## config.mk

```make
export PLATFORM = ihp-sg13g2
export DESIGN_NAME = scalar_reg_arbiter
export DESIGN_NICKNAME = d
export VERILOG_FILES = /design/src/rtl/scalar_reg_arbiter.sv
export SDC_FILE = /design/constraint.sdc
export NUM_CORES = 1
export LEC_CHECK = 0
export BUFFER_PORTS_ARGS = -buffer_cell sg13g2_buf_2
export CAP_MARGIN = 20
export CORE_MARGIN = 22
export CORE_UTILIZATION = 42
export DETAILED_ROUTE_END_ITERATION = 7
export PLACE_DENSITY = 0.67
export SETUP_SLACK_MARGIN = 0.5
export SYNTH_ARGS = -nofsm -noshare
export SYNTH_HDL_FRONTEND = slang
export SYNTH_SLANG_ARGS = --single-unit
```

## constraint.sdc

```tcl
create_clock -name clk -period 1.7 [get_ports clk]
set_input_delay 0.255 -clock clk [delete_from_list [all_inputs] [get_ports clk]]
set_output_delay 0.255 -clock clk [all_outputs]
set_load 0.01 [all_outputs]
```

## src/rtl/scalar_reg_arbiter.sv

```systemverilog
// scalar_reg_arbiter: shares the single write port and single read port of
// scalar_regs among NUM_REQ requesters using two independent round-robin
// arbiters. Writes are registered one stage before reaching the register
// file. Read responses are registered, and an in-flight write to the same
// address is forwarded into the response.
module scalar_reg_arbiter #(
  parameter int WIDTH       = 16,
  parameter int NUM_SCALARS = 4,
  parameter int NUM_REQ     = 3,
  parameter int WADDR_W     = 4,
  parameter int RADDR_W     = 2
) (
  input  logic                         clk,
  input  logic                         rst_n,
  input  logic [NUM_REQ-1:0]           wr_valid,
  output logic [NUM_REQ-1:0]           wr_ready,
  input  logic [NUM_REQ*WADDR_W-1:0]   wr_addr,
  input  logic [NUM_REQ*WIDTH-1:0]     wr_data,
  input  logic [NUM_REQ-1:0]           rd_valid,
  output logic [NUM_REQ-1:0]           rd_ready,
  input  logic [NUM_REQ*RADDR_W-1:0]   rd_addr,
  output logic                         rsp_valid,
  output logic [$clog2(NUM_REQ)-1:0]   rsp_id,
  output logic [WIDTH-1:0]             rsp_data,
  output logic                         err_addr,
  output logic                         rf_we,
  output logic [WADDR_W-1:0]           rf_write_addr,
  output logic [WIDTH-1:0]             rf_write_data,
  output logic [RADDR_W-1:0]           rf_read_addr,
  input  logic [WIDTH-1:0]             rf_read_data
);

  localparam int ID_W = $clog2(NUM_REQ);

  // Round-robin pointers: the requester with highest priority next cycle
  logic [ID_W-1:0]    wr_ptr_q, rd_ptr_q;

  // Arbitration results
  logic               wr_found, rd_found;
  logic [ID_W-1:0]    wr_idx, rd_idx;
  logic [WADDR_W-1:0] wr_sel_addr;
  logic [WIDTH-1:0]   wr_sel_data;
  logic [RADDR_W-1:0] rd_sel_addr;
  int unsigned        wj, rj;

  // Write pipeline registers
  logic               rf_we_q;
  logic [WADDR_W-1:0] rf_write_addr_q;
  logic [WIDTH-1:0]   rf_write_data_q;
  logic               err_addr_q;
  logic               wr_in_range;

  // Read path registers
  logic [RADDR_W-1:0] rd_addr_q;
  logic               rsp_valid_q;
  logic [ID_W-1:0]    rsp_id_q;
  logic [WIDTH-1:0]   rsp_data_q;
  logic [WIDTH-1:0]   rsp_data_d;
  logic               wr_hs, rd_hs;

  function automatic logic [ID_W-1:0] ptr_after(input logic [ID_W-1:0] idx);
    if (32'(idx) == 32'(NUM_REQ - 1)) return '0;
    return idx + 1'b1;
  endfunction

  // Write arbiter: first valid requester at or after wr_ptr_q, with wrap
  always_comb begin
    wr_found    = 1'b0;
    wr_idx      = '0;
    wr_sel_addr = '0;
    wr_sel_data = '0;
    wj          = 0;
    for (int unsigned i = 0; i < NUM_REQ; i++) begin
      wj = (32'(wr_ptr_q) + i) % 32'(NUM_REQ);
      if (!wr_found && wr_valid[wj]) begin
        wr_found    = 1'b1;
        wr_idx      = ID_W'(wj);
        wr_sel_addr = wr_addr[wj*WADDR_W +: WADDR_W];
        wr_sel_data = wr_data[wj*WIDTH +: WIDTH];
      end
    end
  end

  // Read arbiter: same scheme with its own pointer
  always_comb begin
    rd_found    = 1'b0;
    rd_idx      = '0;
    rd_sel_addr = '0;
    rj          = 0;
    for (int unsigned i = 0; i < NUM_REQ; i++) begin
      rj = (32'(rd_ptr_q) + i) % 32'(NUM_REQ);
      if (!rd_found && rd_valid[rj]) begin
        rd_found    = 1'b1;
        rd_idx      = ID_W'(rj);
        rd_sel_addr = rd_addr[rj*RADDR_W +: RADDR_W];
      end
    end
  end

  // One-hot grants, suppressed while reset is asserted
  always_comb begin
    wr_hs    = rst_n && wr_found;
    rd_hs    = rst_n && rd_found;
    wr_ready = '0;
    rd_ready = '0;
    if (wr_hs) wr_ready[wr_idx] = 1'b1;
    if (rd_hs) rd_ready[rd_idx] = 1'b1;
  end

  // Read address to the register file and response data with write bypass
  always_comb begin
    wr_in_range  = 32'(wr_sel_addr) < 32'(NUM_SCALARS);
    rf_read_addr = rd_found ? rd_sel_addr : rd_addr_q;
    if (rf_we_q && (32'(rf_write_addr_q) == 32'(rf_read_addr)))
      rsp_data_d = rf_write_data_q;
    else
      rsp_data_d = rf_read_data;
  end

  // Arbiter pointers advance past the granted requester
  always_ff @(posedge clk) begin
    if (!rst_n) begin
      wr_ptr_q <= '0;
      rd_ptr_q <= '0;
    end else begin
      if (wr_hs) wr_ptr_q <= ptr_after(wr_idx);
      if (rd_hs) rd_ptr_q <= ptr_after(rd_idx);
    end
  end

  // Write stage: register granted write, flag out-of-range addresses
  always_ff @(posedge clk) begin
    if (!rst_n) begin
      rf_we_q         <= 1'b0;
      rf_write_addr_q <= '0;
      rf_write_data_q <= '0;
      err_addr_q      <= 1'b0;
    end else begin
      rf_we_q    <= wr_hs && wr_in_range;
      err_addr_q <= wr_hs && !wr_in_range;
      if (wr_hs) begin
        rf_write_addr_q <= wr_sel_addr;
        rf_write_data_q <= wr_sel_data;
      end
    end
  end

  // Read stage: hold last read address, register the response
  always_ff @(posedge clk) begin
    if (!rst_n) begin
      rd_addr_q   <= '0;
      rsp_valid_q <= 1'b0;
      rsp_id_q    <= '0;
      rsp_data_q  <= '0;
    end else begin
      rsp_valid_q <= rd_hs;
      if (rd_hs) begin
        rd_addr_q  <= rd_sel_addr;
        rsp_id_q   <= rd_idx;
        rsp_data_q <= rsp_data_d;
      end
    end
  end

  assign rf_we         = rf_we_q;
  assign rf_write_addr = rf_write_addr_q;
  assign rf_write_data = rf_write_data_q;
  assign err_addr      = err_addr_q;
  assign rsp_valid     = rsp_valid_q;
  assign rsp_id        = rsp_id_q;
  assign rsp_data      = rsp_data_q;

endmodule
```

==> results.yml, run 1 <==
sta:
  finalSetupViolCount: 0
  finalHoldViolations: 0
  relSlewSlack: 0.833
  tightestPinTransition_ps: 418
  clock.fmax_mhz: 617
  min_period_over_period: 0.954
  drv_fanout: 0
  rsz0062_at_grt: "true"
  whs_ps: 194
  finalSetupTns_ps: 0
  drv_slew: 0
  fin_skew_ps: 9.92
  finalCriticalPeriod_ps: 1620
worst_setup_path:
  cpMaxStageDelayCell: "dfrbpq_2"
  critical_path.cell_chain: "buf_2, mux2_1, mux2_1, nand2_2, and4_2, nand4_1, buf_4, buf_8, a221oi_1, or4_1"
  crit_required_ps: 1810
  cp_top_family: "simple AND/OR/NAND/NOR gates"
  critPathKind: "reg2reg"
  cp-end-kind: "flip-flop"
  crit_path_max_fanout: 8
  max_stage_delay_ps: 220
  cp_num_buf_inv: 3
  arrival_ps: 1730
  cpMostUsedCell: "mux2_1"
  crit_path_start_kind: "flip-flop"
final_layout:
  multiInputGateArea_um2: 3930
  drive_gt1_frac: 0.328
  regArea_um2: 2260
  area_growth_pct: 36.1
  fill_cells: 923
  fin_nets: 831
  antennaDiodeCount: 0
cts:
  cts_num_sinks: 46
  cts_tree: "built"
  clk_latency_ps: 230
  htreeDepth: 3
  cts_buffer_depth: 2
  numCtsBuffers: 9
  ctsHoldBuffers: 0
  cts-root-buf: "buf_4"
  clkTransAtPathRegs_ps: 50
floorplanning:
  start_util: 0.433
  rows: 33
  dieHeight_um: 172
  nWellTaps: 0
  die_area_um2: 29600
  die_w_um: 172
  pin_count: 139
  core_area_um2: 15900
routing:
  ant_nets: 0
  drcViolationCount: 0
  wl_metal2_mm: 9.11
  routed_wl_mm: 18.9
  wl_per_cell_um: 25.5
  via_per_inst: 5.91
  wl_metal4_um: 755
  drtIter0Drc: 219
  first_pass_iters: 4
  vias: 4382
  wl_metal3_mm: 9.00
place:
  place_congestion: 0.588
  port_buffers: 138
  hpwl_mm: 15.1
synth:
  syn_area_per_cell_um2: 14.4
  post-synth-top-area-fraction: 0.327
  synth.cell_area_um2: 6890
  synth-warning-count: 1
  ys_seq_area_frac: 0.327
  synth_cell_types: 34
  synth.ff_latch_count: 46
  synth_area_leaders: "dfrbpq_1 (33%), a221oi_1 (7.8%), and4_1 (6.9%), o21ai_1 (6.2%), nand2_1 (4.2%)"
  netlist_instances: 478
  yosys.area.top_type: "dfrbpq_1"
global_route:
  antenna_found_initial: 0
  grt_pass1_vias: 4401
  grt_pass1_wl_mm: 27.9
  gr-usage-all-layers: 0.0837
  grt-ovfl-total: 0
  grt_max_degree: 9
flow_run:
  drv_cap: 0
pwr:
  ir_drop_uv: 5870
  p_leak_nw: 461
  power_density_nw_per_um2: 312
hold_path:
  min_path_type: "in2reg"
status:
  status: "finished clean"
[metrics by stage]
| step | std cells | util | total power, W | area [µm²] | setup WS, ps |
|---|---|---|---|---|---|
| final | 741 | 0.589 | 0.00293 | 9380 | 78.2 |
| after global routing | 741 | 0.589 | 0.00307 | 9380 | -17.4 |
| after CTS | 724 | 0.568 | 0.00289 | 9050 | 82.0 |
| after detailed placement | 681 | 0.528 | 0.00238 | 8410 | -5.21 |
| after global placement | 681 | 0.528 | 0.00236 | 8410 | 38.8 |
| after floorplan | 523 | - | 0.00217 | 7370 | 268 |
[synthesized netlist by cell type]
master,count
o21ai_1,47
dfrbpq_1,46
tiehi,1
nor2_1,33
nor4_1,3
buf_16,3
nand2_1,40
nand3b_1,5
buf_4,10
mux4_1,1
or2_1,3
nor3_1,8
inv_1,16
or4_1,16
a21oi_1,26
buf_1,28
buf_2,5
nand2b_1,22
a21o_1,6
and4_1,33
nand3_1,17
nor2b_2,1
or3_1,1
buf_8,9
and3_1,1
a22oi_1,7
nor2b_1,8
nand4_1,3
a21oi_2,1
nand2b_2,1
and4_2,1
mux2_1,9
a221oi_1,37
and2_1,30
[final timing paths]
check | start | end | slack, ps | depth (start not counted)
min | wr_data[8] | rf_write_data[8] | 190 | 3
max | rd_ptr_q[1] | rsp_data[5] | 80 | 10
min reg2reg | rsp_id[1] | rsp_id[1] | 320 | 1
max reg2reg | rd_ptr_q[1] | rsp_data[5] | 80 | 10
[per-layer routing]
layer,GRT usage,part of all wire,vias up
Metal4,0.00126,0.040,2
Metal2,0.200,0.48,1959
Metal1,-,-,2268
Metal5,0,0.00069,-
Metal3,0.140,0.48,153
[timing repair]
item	4_1_cts	5_1_grt
endpoints found under the setup margin	49	48
setup buffers	32	17
pin swaps	39	27
resized for setup	59	39
[sequential cells by signal, indices dropped and copies added (netlist names)]
| signal | count |
|---|---|
| rsp_id | 1 |
| rd_ptr_q | 2 |
| rf_write_addr | 4 |
| rf_we | 1 |
| rsp_valid | 1 |
| rd_addr_q | 2 |
| err_addr | 1 |
| rf_write_data | 16 |
| rsp_data | 16 |
| wr_ptr_q | 2 |
[layout by cell type, fill, tap and decap left out, types with 2 or more instances in the layout]
master | Yosys | routed
a21o_1 | 6 | 5
a21oi_1 | 26 | 21
a21oi_2 | 1 | 6
a221oi_1 | 37 | 37
a22oi_1 | 7 | 7
and2_1 | 30 | 29
and4_1 | 33 | 33
buf_1 | 28 | 66
buf_2 | 5 | 168
buf_4 | 10 | 16
buf_8 | 9 | 20
dfrbpq_1 | 46 | 42
dfrbpq_2 | 0 | 4
inv_1 | 16 | 16
inv_2 | 0 | 2
mux2_1 | 9 | 9
nand2_1 | 40 | 33
nand2_2 | 0 | 7
nand2b_1 | 22 | 19
nand2b_2 | 1 | 4
nand3_1 | 17 | 17
nand3b_1 | 5 | 5
nand4_1 | 3 | 3
nor2_1 | 33 | 30
nor2_2 | 0 | 3
nor2b_1 | 8 | 7
nor2b_2 | 1 | 2
nor3_1 | 8 | 4
nor3_2 | 0 | 4
nor4_1 | 3 | 2
o21ai_1 | 47 | 47
or2_1 | 3 | 3
or4_1 | 16 | 16
tiehi | 1 | 46
[tightest hold or removal path: stages]
cell and delay [ps]:
buf_2 60, nand2_2 30, a21oi_1 50
[power by group]
| group | total (W) | internal, W | switching [W] |
|---|---|---|---|
| clock | 0.000430 | 0.000198 | 0.000232 |
| sequential | 0.00166 | 0.00161 | 0.0000548 |
| combinational | 0.000839 | 0.000430 | 0.000409 |
| total | 0.00293 | 0.00224 | 0.000695 |
[logic make-up (layout without fill, tap and decap cells)]
logic type	Yosys count	count (layout)	synth area share
buffers and inverters	71	289	0.120
and+or+nand+nor	226	226	0.324
muxes	10	10	0.0292
AOI/OAI and AO/OA	124	124	0.198
DFF	46	46	0.327
other	1	46	0.00105
[final cells by class]
| cell class | instances | share of cell area |
|---|---|---|
| Clock buffer | 9 | 0.0139 |
| Clock inverter | 2 | 0.00116 |
| Inverter | 16 | 0.00967 |
| Multi-Input combinational cell | 360 | 0.419 |
| Sequential cell | 46 | 0.241 |
| Tie cell | 46 | 0.0356 |
| Timing Repair Buffer | 262 | 0.279 |
No activity file was read; power rests on OpenSTA's default activity.
==> inputs of run 2 (changes only) <==
Settings changed: CORE_UTILIZATION 42 to 35, PLACE_DENSITY 0.67 to default, REMOVE_ABC_BUFFERS from default to 1.
==> run 2 against run 1 <==
  * Final cell count shrank 2.2%
  * Worst setup slack gained 18 ps
  * Hold slack improved by 65 ps
  * Via count rose by 0.62%
==> results.yml, run 2 (synthesized netlist as in run 1, its figures left out) <==
status:
  status: "finished clean"
worst_setup_path:
  r2r-end: "rsp_data[1]"
  cp-end-kind: "flip-flop"
  reg2reg_slack_ps: 100
  reg2reg_depth: 11
  crit_path_start_kind: "flip-flop"
  crit_required_ps: 1760
  r2r_start: "rd_ptr_q[1]"
  crit_path_max_fanout: 6
  arrival_ps: 1660
  critPathKind: "reg2reg"
sta:
  drv_fanout: 0
  rsz0062_at_grt: "true"
  tightestPinTransition_ps: 235
  fin_ws_ps: 96.5
  drv_slew: 0
  min_period_over_period: 0.943
  fin_skew_ps: 2.03
  relSlewSlack: 0.906
  clock.fmax_mhz: 624
  finalCriticalPeriod_ps: 1600
  finalSetupViolCount: 0
  finalHoldViolations: 0
final_layout:
  drive_gt1_frac: 0.317
  area_growth_pct: 35.7
  antennaDiodeCount: 0
  final_design_area_no_fill_um2: 9350
  final_common_cell: "buf_2"
  fin_nets: 815
  fill_cells: 1198
  fin_util: 0.490
  finalNonFillerCells: 725
  most-common-layout-cells: "buf_2 (158), buf_1 (52), o21ai_1 (47), tiehi (46), dfrbpq_1 (43)"
cts:
  numCtsBuffers: 9
  cts-root-buf: "buf_8"
  clkTransAtPathRegs_ps: 30
  clk_latency_ps: 180
  cts_buffer_depth: 2
  cts_num_sinks: 46
  htreeDepth: 3
  cts_tree: "built"
  ctsHoldBuffers: 0
global_route:
  grt_max_degree: 9
  grt-ovfl-total: 0
  grt_pass1_wl_mm: 30.7
  antenna_found_initial: 0
  grt_pass1_vias: 4349
  gr-usage-all-layers: 0.0800
pwr:
  ir_drop_uv: 4350
  p_leak_nw: 658
  power_density_nw_per_um2: 342
  p_total_w: 0.00320
place:
  place_congestion: 0.554
  post_dp_cell_area_um2: 8410
  dp_cells: 682
  port_buffers: 138
  hpwl_mm: 16.5
  dpl_worst_slack_ps: -164
hold_path:
  min_path_type: "in2reg"
  worstHoldPathCells: 3
  min_to: "rf_write_data[11]"
  hp-start: "wr_data[43]"
routing:
  first_pass_iters: 4
  routed.top_layer: "Metal5"
  ant_nets: 0
  drtIter0Drc: 226
  wl_metal4_um: 913
  vias: 4409
  drcViolationCount: 0
  wl_metal3_mm: 8.69
  via_per_inst: 6.08
  wl_per_cell_um: 28.4
  routed_wl_mm: 20.6
  wl_metal2_mm: 11.0
floorplanning:
  rows: 36
  die_area_um2: 34000
  pin_count: 139
  core_area_um2: 19100
  start_util: 0.361
  nWellTaps: 0
  die_w_um: 184
  dieHeight_um: 184
flow_run:
  drv_cap: 0
[run 2: how the worst max path moves through the flow]
| stage | depth (start not counted) | to | slack [ps] | from |
|---|---|---|---|---|
| detailed placement | 10 | rsp_data[12] | -160 | rd_valid[1] |
| global route | 11 | rsp_data[1] | 20 | rd_ptr_q[1] |
| CTS | 12 | rsp_data[11] | 110 | rd_ptr_q[1] |
| floorplan | 7 | rsp_data[0] | -660 | rd_ptr_q[1] |
| global placement | 11 | rsp_data[13] | -10 | rd_ptr_q[1] |
| finish | 11 | rsp_data[1] | 100 | rd_ptr_q[1] |
[run 2: layout make-up]
type | count | area, µm² | area share
Clock buffer | 9 | 212 | 0.0227
Clock inverter | 2 | 10.9 | 0.00116
Inverter | 16 | 87.1 | 0.00931
Multi-Input combinational cell | 360 | 3900 | 0.416
Sequential cell | 46 | 2260 | 0.242
Tie cell | 46 | 334 | 0.0357
Timing Repair Buffer | 246 | 2550 | 0.273
[run 2: repair_timing]
item,4_1_cts,5_1_grt
endpoints found under the setup margin,47,48
resized for setup,65,22
setup buffers,22,10
hold endpoints to repair,0,0
pin swaps,22,33
[run 2: layer usage]
metal | up-vias | global-route usage
Metal1 | 2228 | -
Metal2 | 2021 | 0.211
Metal3 | 158 | 0.119
Metal4 | 2 | 0.00147
Metal5 | - | 0
[run 2: stage by stage]
| stage | hold slack [ps] | TNS (ps) |
|---|---|---|
| 2_1_floorplan | 303 | -10520 |
| 3_3_place_gp | 299 | -86.7 |
| 3_5_place_dp | 302 | -1610 |
| 4_1_cts | 249 | 0 |
| 5_1_grt | 249 | 0 |
| 6_report | 259 | 0 |
[run 2: power by group]
group,internal [W],switching (W)
logic,0.000428,0.000418
registers,0.00161,0.0000551
clock network,0.000393,0.000296
[run 2: critical path, cell delays in order, from the launching register on]
cell and delay, ps:
dfrbpq_2 240, buf_8 100, nor2b_2 100, and4_1 140
a221oi_1 60, o21ai_1 190, o21ai_1 90, buf_2 100
buf_8 100, buf_8 80, and4_1 80, or4_1 200
==> inputs of run 3 (changes only) <==
==> constraint.sdc (replaced) <==
create_clock -name clk -period 1.7 [get_ports clk]
set_input_delay 0.34 -clock clk [delete_from_list [all_inputs] [get_ports clk]]
set_output_delay 0.34 -clock clk [all_outputs]
set_load 0.01 [all_outputs]
==> run 3 against run 2 <==
  * Flip-flop and latch count did not move
  * Wire length up 0.11%
  * Non-clock buffer count rose by 14
  * Hold slack better by 52 ps
  * Via count shrank 0.29%
  * Maximum frequency decreased by 3.1%
  * Combinational power rose by 2%
  * Sequential share of layout area fell by 0.44 points
  * Design area grew 1.8%
  * Critical endpoint is now rf_read_addr[0]
  * Largest cell class unchanged
==> results.yml, run 3 (synthesized netlist as in run 1, its figures left out) <==
pwr:
  power_frac_seq: 0.521
  power_switching_share: 0.236
  combPwrFrac: 0.270
  switching_power_w: 0.000754
  power_density_nw_per_um2: 336
  ir_drop_uv: 6290
  p_total_w: 0.00320
  internal-power_w: 0.00244
  p_leak_nw: 657
  pwr-share-clk: 0.208
sta:
  finalSetupViolCount: 0
  finalSetupTns_ps: 0
  finalCriticalPeriod_ps: 1650
  drv_slew: 0
  fin_skew_ps: 2.41
  rsz0062_at_grt: "true"
  finalHoldViolations: 0
  min_period_over_period: 0.973
  tightestPinTransition_ps: 255
  drv_fanout: 0
  relSlewSlack: 0.898
  whs_ps: 312
  clock.fmax_mhz: 605
global_route:
  antenna_found_initial: 0
  gr-usage-all-layers: 0.0792
  grt_max_degree: 9
  grt_pass1_vias: 4308
  grt_pass1_wl_mm: 30.5
  grt-ovfl-total: 0
routing:
  ant_nets: 0
  wl_per_cell_um: 27.9
  first_pass_iters: 4
  via_per_inst: 5.95
  drtIter0Drc: 252
  vias: 4396
  routed_wl_mm: 20.6
  drcViolationCount: 0
status:
  status: "finished clean"
worst_setup_path:
  arrival_ps: 1310
  crit_path_start_kind: "flip-flop"
  cpMostUsedCell: "buf_8"
  cpMaxStageDelayCell: "dfrbpq_2"
  critical_path.cell_chain: "buf_8, buf_8, nor2b_2, and4_1, a221oi_1, o21ai_1, buf_1, or2_1, buf_2"
  cp-end-kind: "primary output"
  crit_required_ps: 1360
  crit_path_max_fanout: 6
  max_stage_delay_ps: 200
  critPathKind: "reg2out"
  reg2reg_depth: 10
final_layout:
  fill_cells: 1143
  final_design_area_no_fill_um2: 9530
  most-common-layout-cells: "buf_2 (167), buf_1 (54), o21ai_1 (47), tiehi (46), dfrbpq_1 (43)"
  final_common_cell: "buf_2"
  fin_nets: 829
  antennaDiodeCount: 0
  finalNonFillerCells: 739
  area_growth_pct: 38.2
  drive_gt1_frac: 0.340
cts:
  cts_buffer_depth: 2
  cts_num_sinks: 46
  clkTransAtPathRegs_ps: 30
  numCtsBuffers: 9
  clk_latency_ps: 170
  htreeDepth: 3
  cts-root-buf: "buf_8"
  ctsHoldBuffers: 0
  cts_tree: "built"
hold_path:
  worstHoldPathCells: 1
  min_path_type: "reg2reg"
floorplanning:
  die_w_um: 184
  nWellTaps: 0
  core_area_um2: 19100
  rows: 36
  start_util: 0.361
  pin_count: 139
  die_area_um2: 34000
  dieHeight_um: 184
flow_run:
  drv_cap: 0
place:
  post_dp_cell_area_um2: 8480
  place_congestion: 0.561
  hpwl_mm: 16.7
  dp_cells: 691
  port_buffers: 138
-- run 3: changes by cell type in the layout (fill, tap and decap cells not counted), moves of 2 or more --
cell / delta
buf_4: +5
buf_2: +9
nand2_1: -3
nand2b_2: +2
nand2_2: +3
buf_8: -2
buf_1: +2
a21oi_2: +3
a21oi_1: -3
nand2b_1: -2
-- run 3: area by class of cell --
class                           instances  area [µm²]  share of cell area
Clock buffer                            9         212              0.0223
Sequential cell                        46        2260               0.237
Timing Repair Buffer                  260        2680               0.281
Multi-Input combinational cell        360        3950               0.414
Inverter                               16        87.1             0.00914
Clock inverter                          2        10.9             0.00114
Tie cell                               46         334              0.0350
-- run 3: worst paths after layout --
| path | start | to | slack, ps |
|---|---|---|---|
| worst min-delay path | rsp_id[1] | rsp_id[1] | 310 |
| worst max register to register | rd_ptr_q[1] | rsp_data[4] | 50 |
| worst min register to register | rsp_id[1] | rsp_id[1] | 310 |
| worst max-delay path | rd_ptr_q[1] | rf_read_addr[0] | 50 |
-- run 3: worst max-delay path, delay by kind of cell (launching register included) --
family	cells	cell delay, ps
AO/OA/AOI/OAI	2	240
buffers and inverters	4	370
flip-flops	1	200
AND/OR/NAND/NOR	3	340
-- run 3: metrics by stage --
step,setup slack (ps),util
after floorplan,-658,-
after global placement,-47.4,0.444
after detailed placement,-174,0.444
after CTS,53.5,0.486
after global routing,-68.9,0.499
final,45.8,0.499
-- run 3: power by group through the flow --
stage / clock network (W) / registers, W / logic (W)
after global placement: 0 / 0.00167 / 0.000705
after floorplan: 0 / 0.00169 / 0.000328
after detailed placement: 0 / 0.00168 / 0.000725
after global routing: 0.000718 / 0.00168 / 0.000941
final: 0.000666 / 0.00167 / 0.000864
after CTS: 0.000687 / 0.00167 / 0.000813
-- run 3: what timing repair did --
action / CTS / global route
gates resized for setup: 70 / 35
setup buffers: 28 / 9
endpoints found under the setup margin: 50 / 50
pin swaps: 26 / 20
-- run 3: per-layer routing --
layer	global-route usage	wire, µm	share of wire
Metal5	0	19	0.00092
Metal4	0	1040	0.050
Metal3	0.120	8720	0.42
Metal2	0.207	10800	0.53
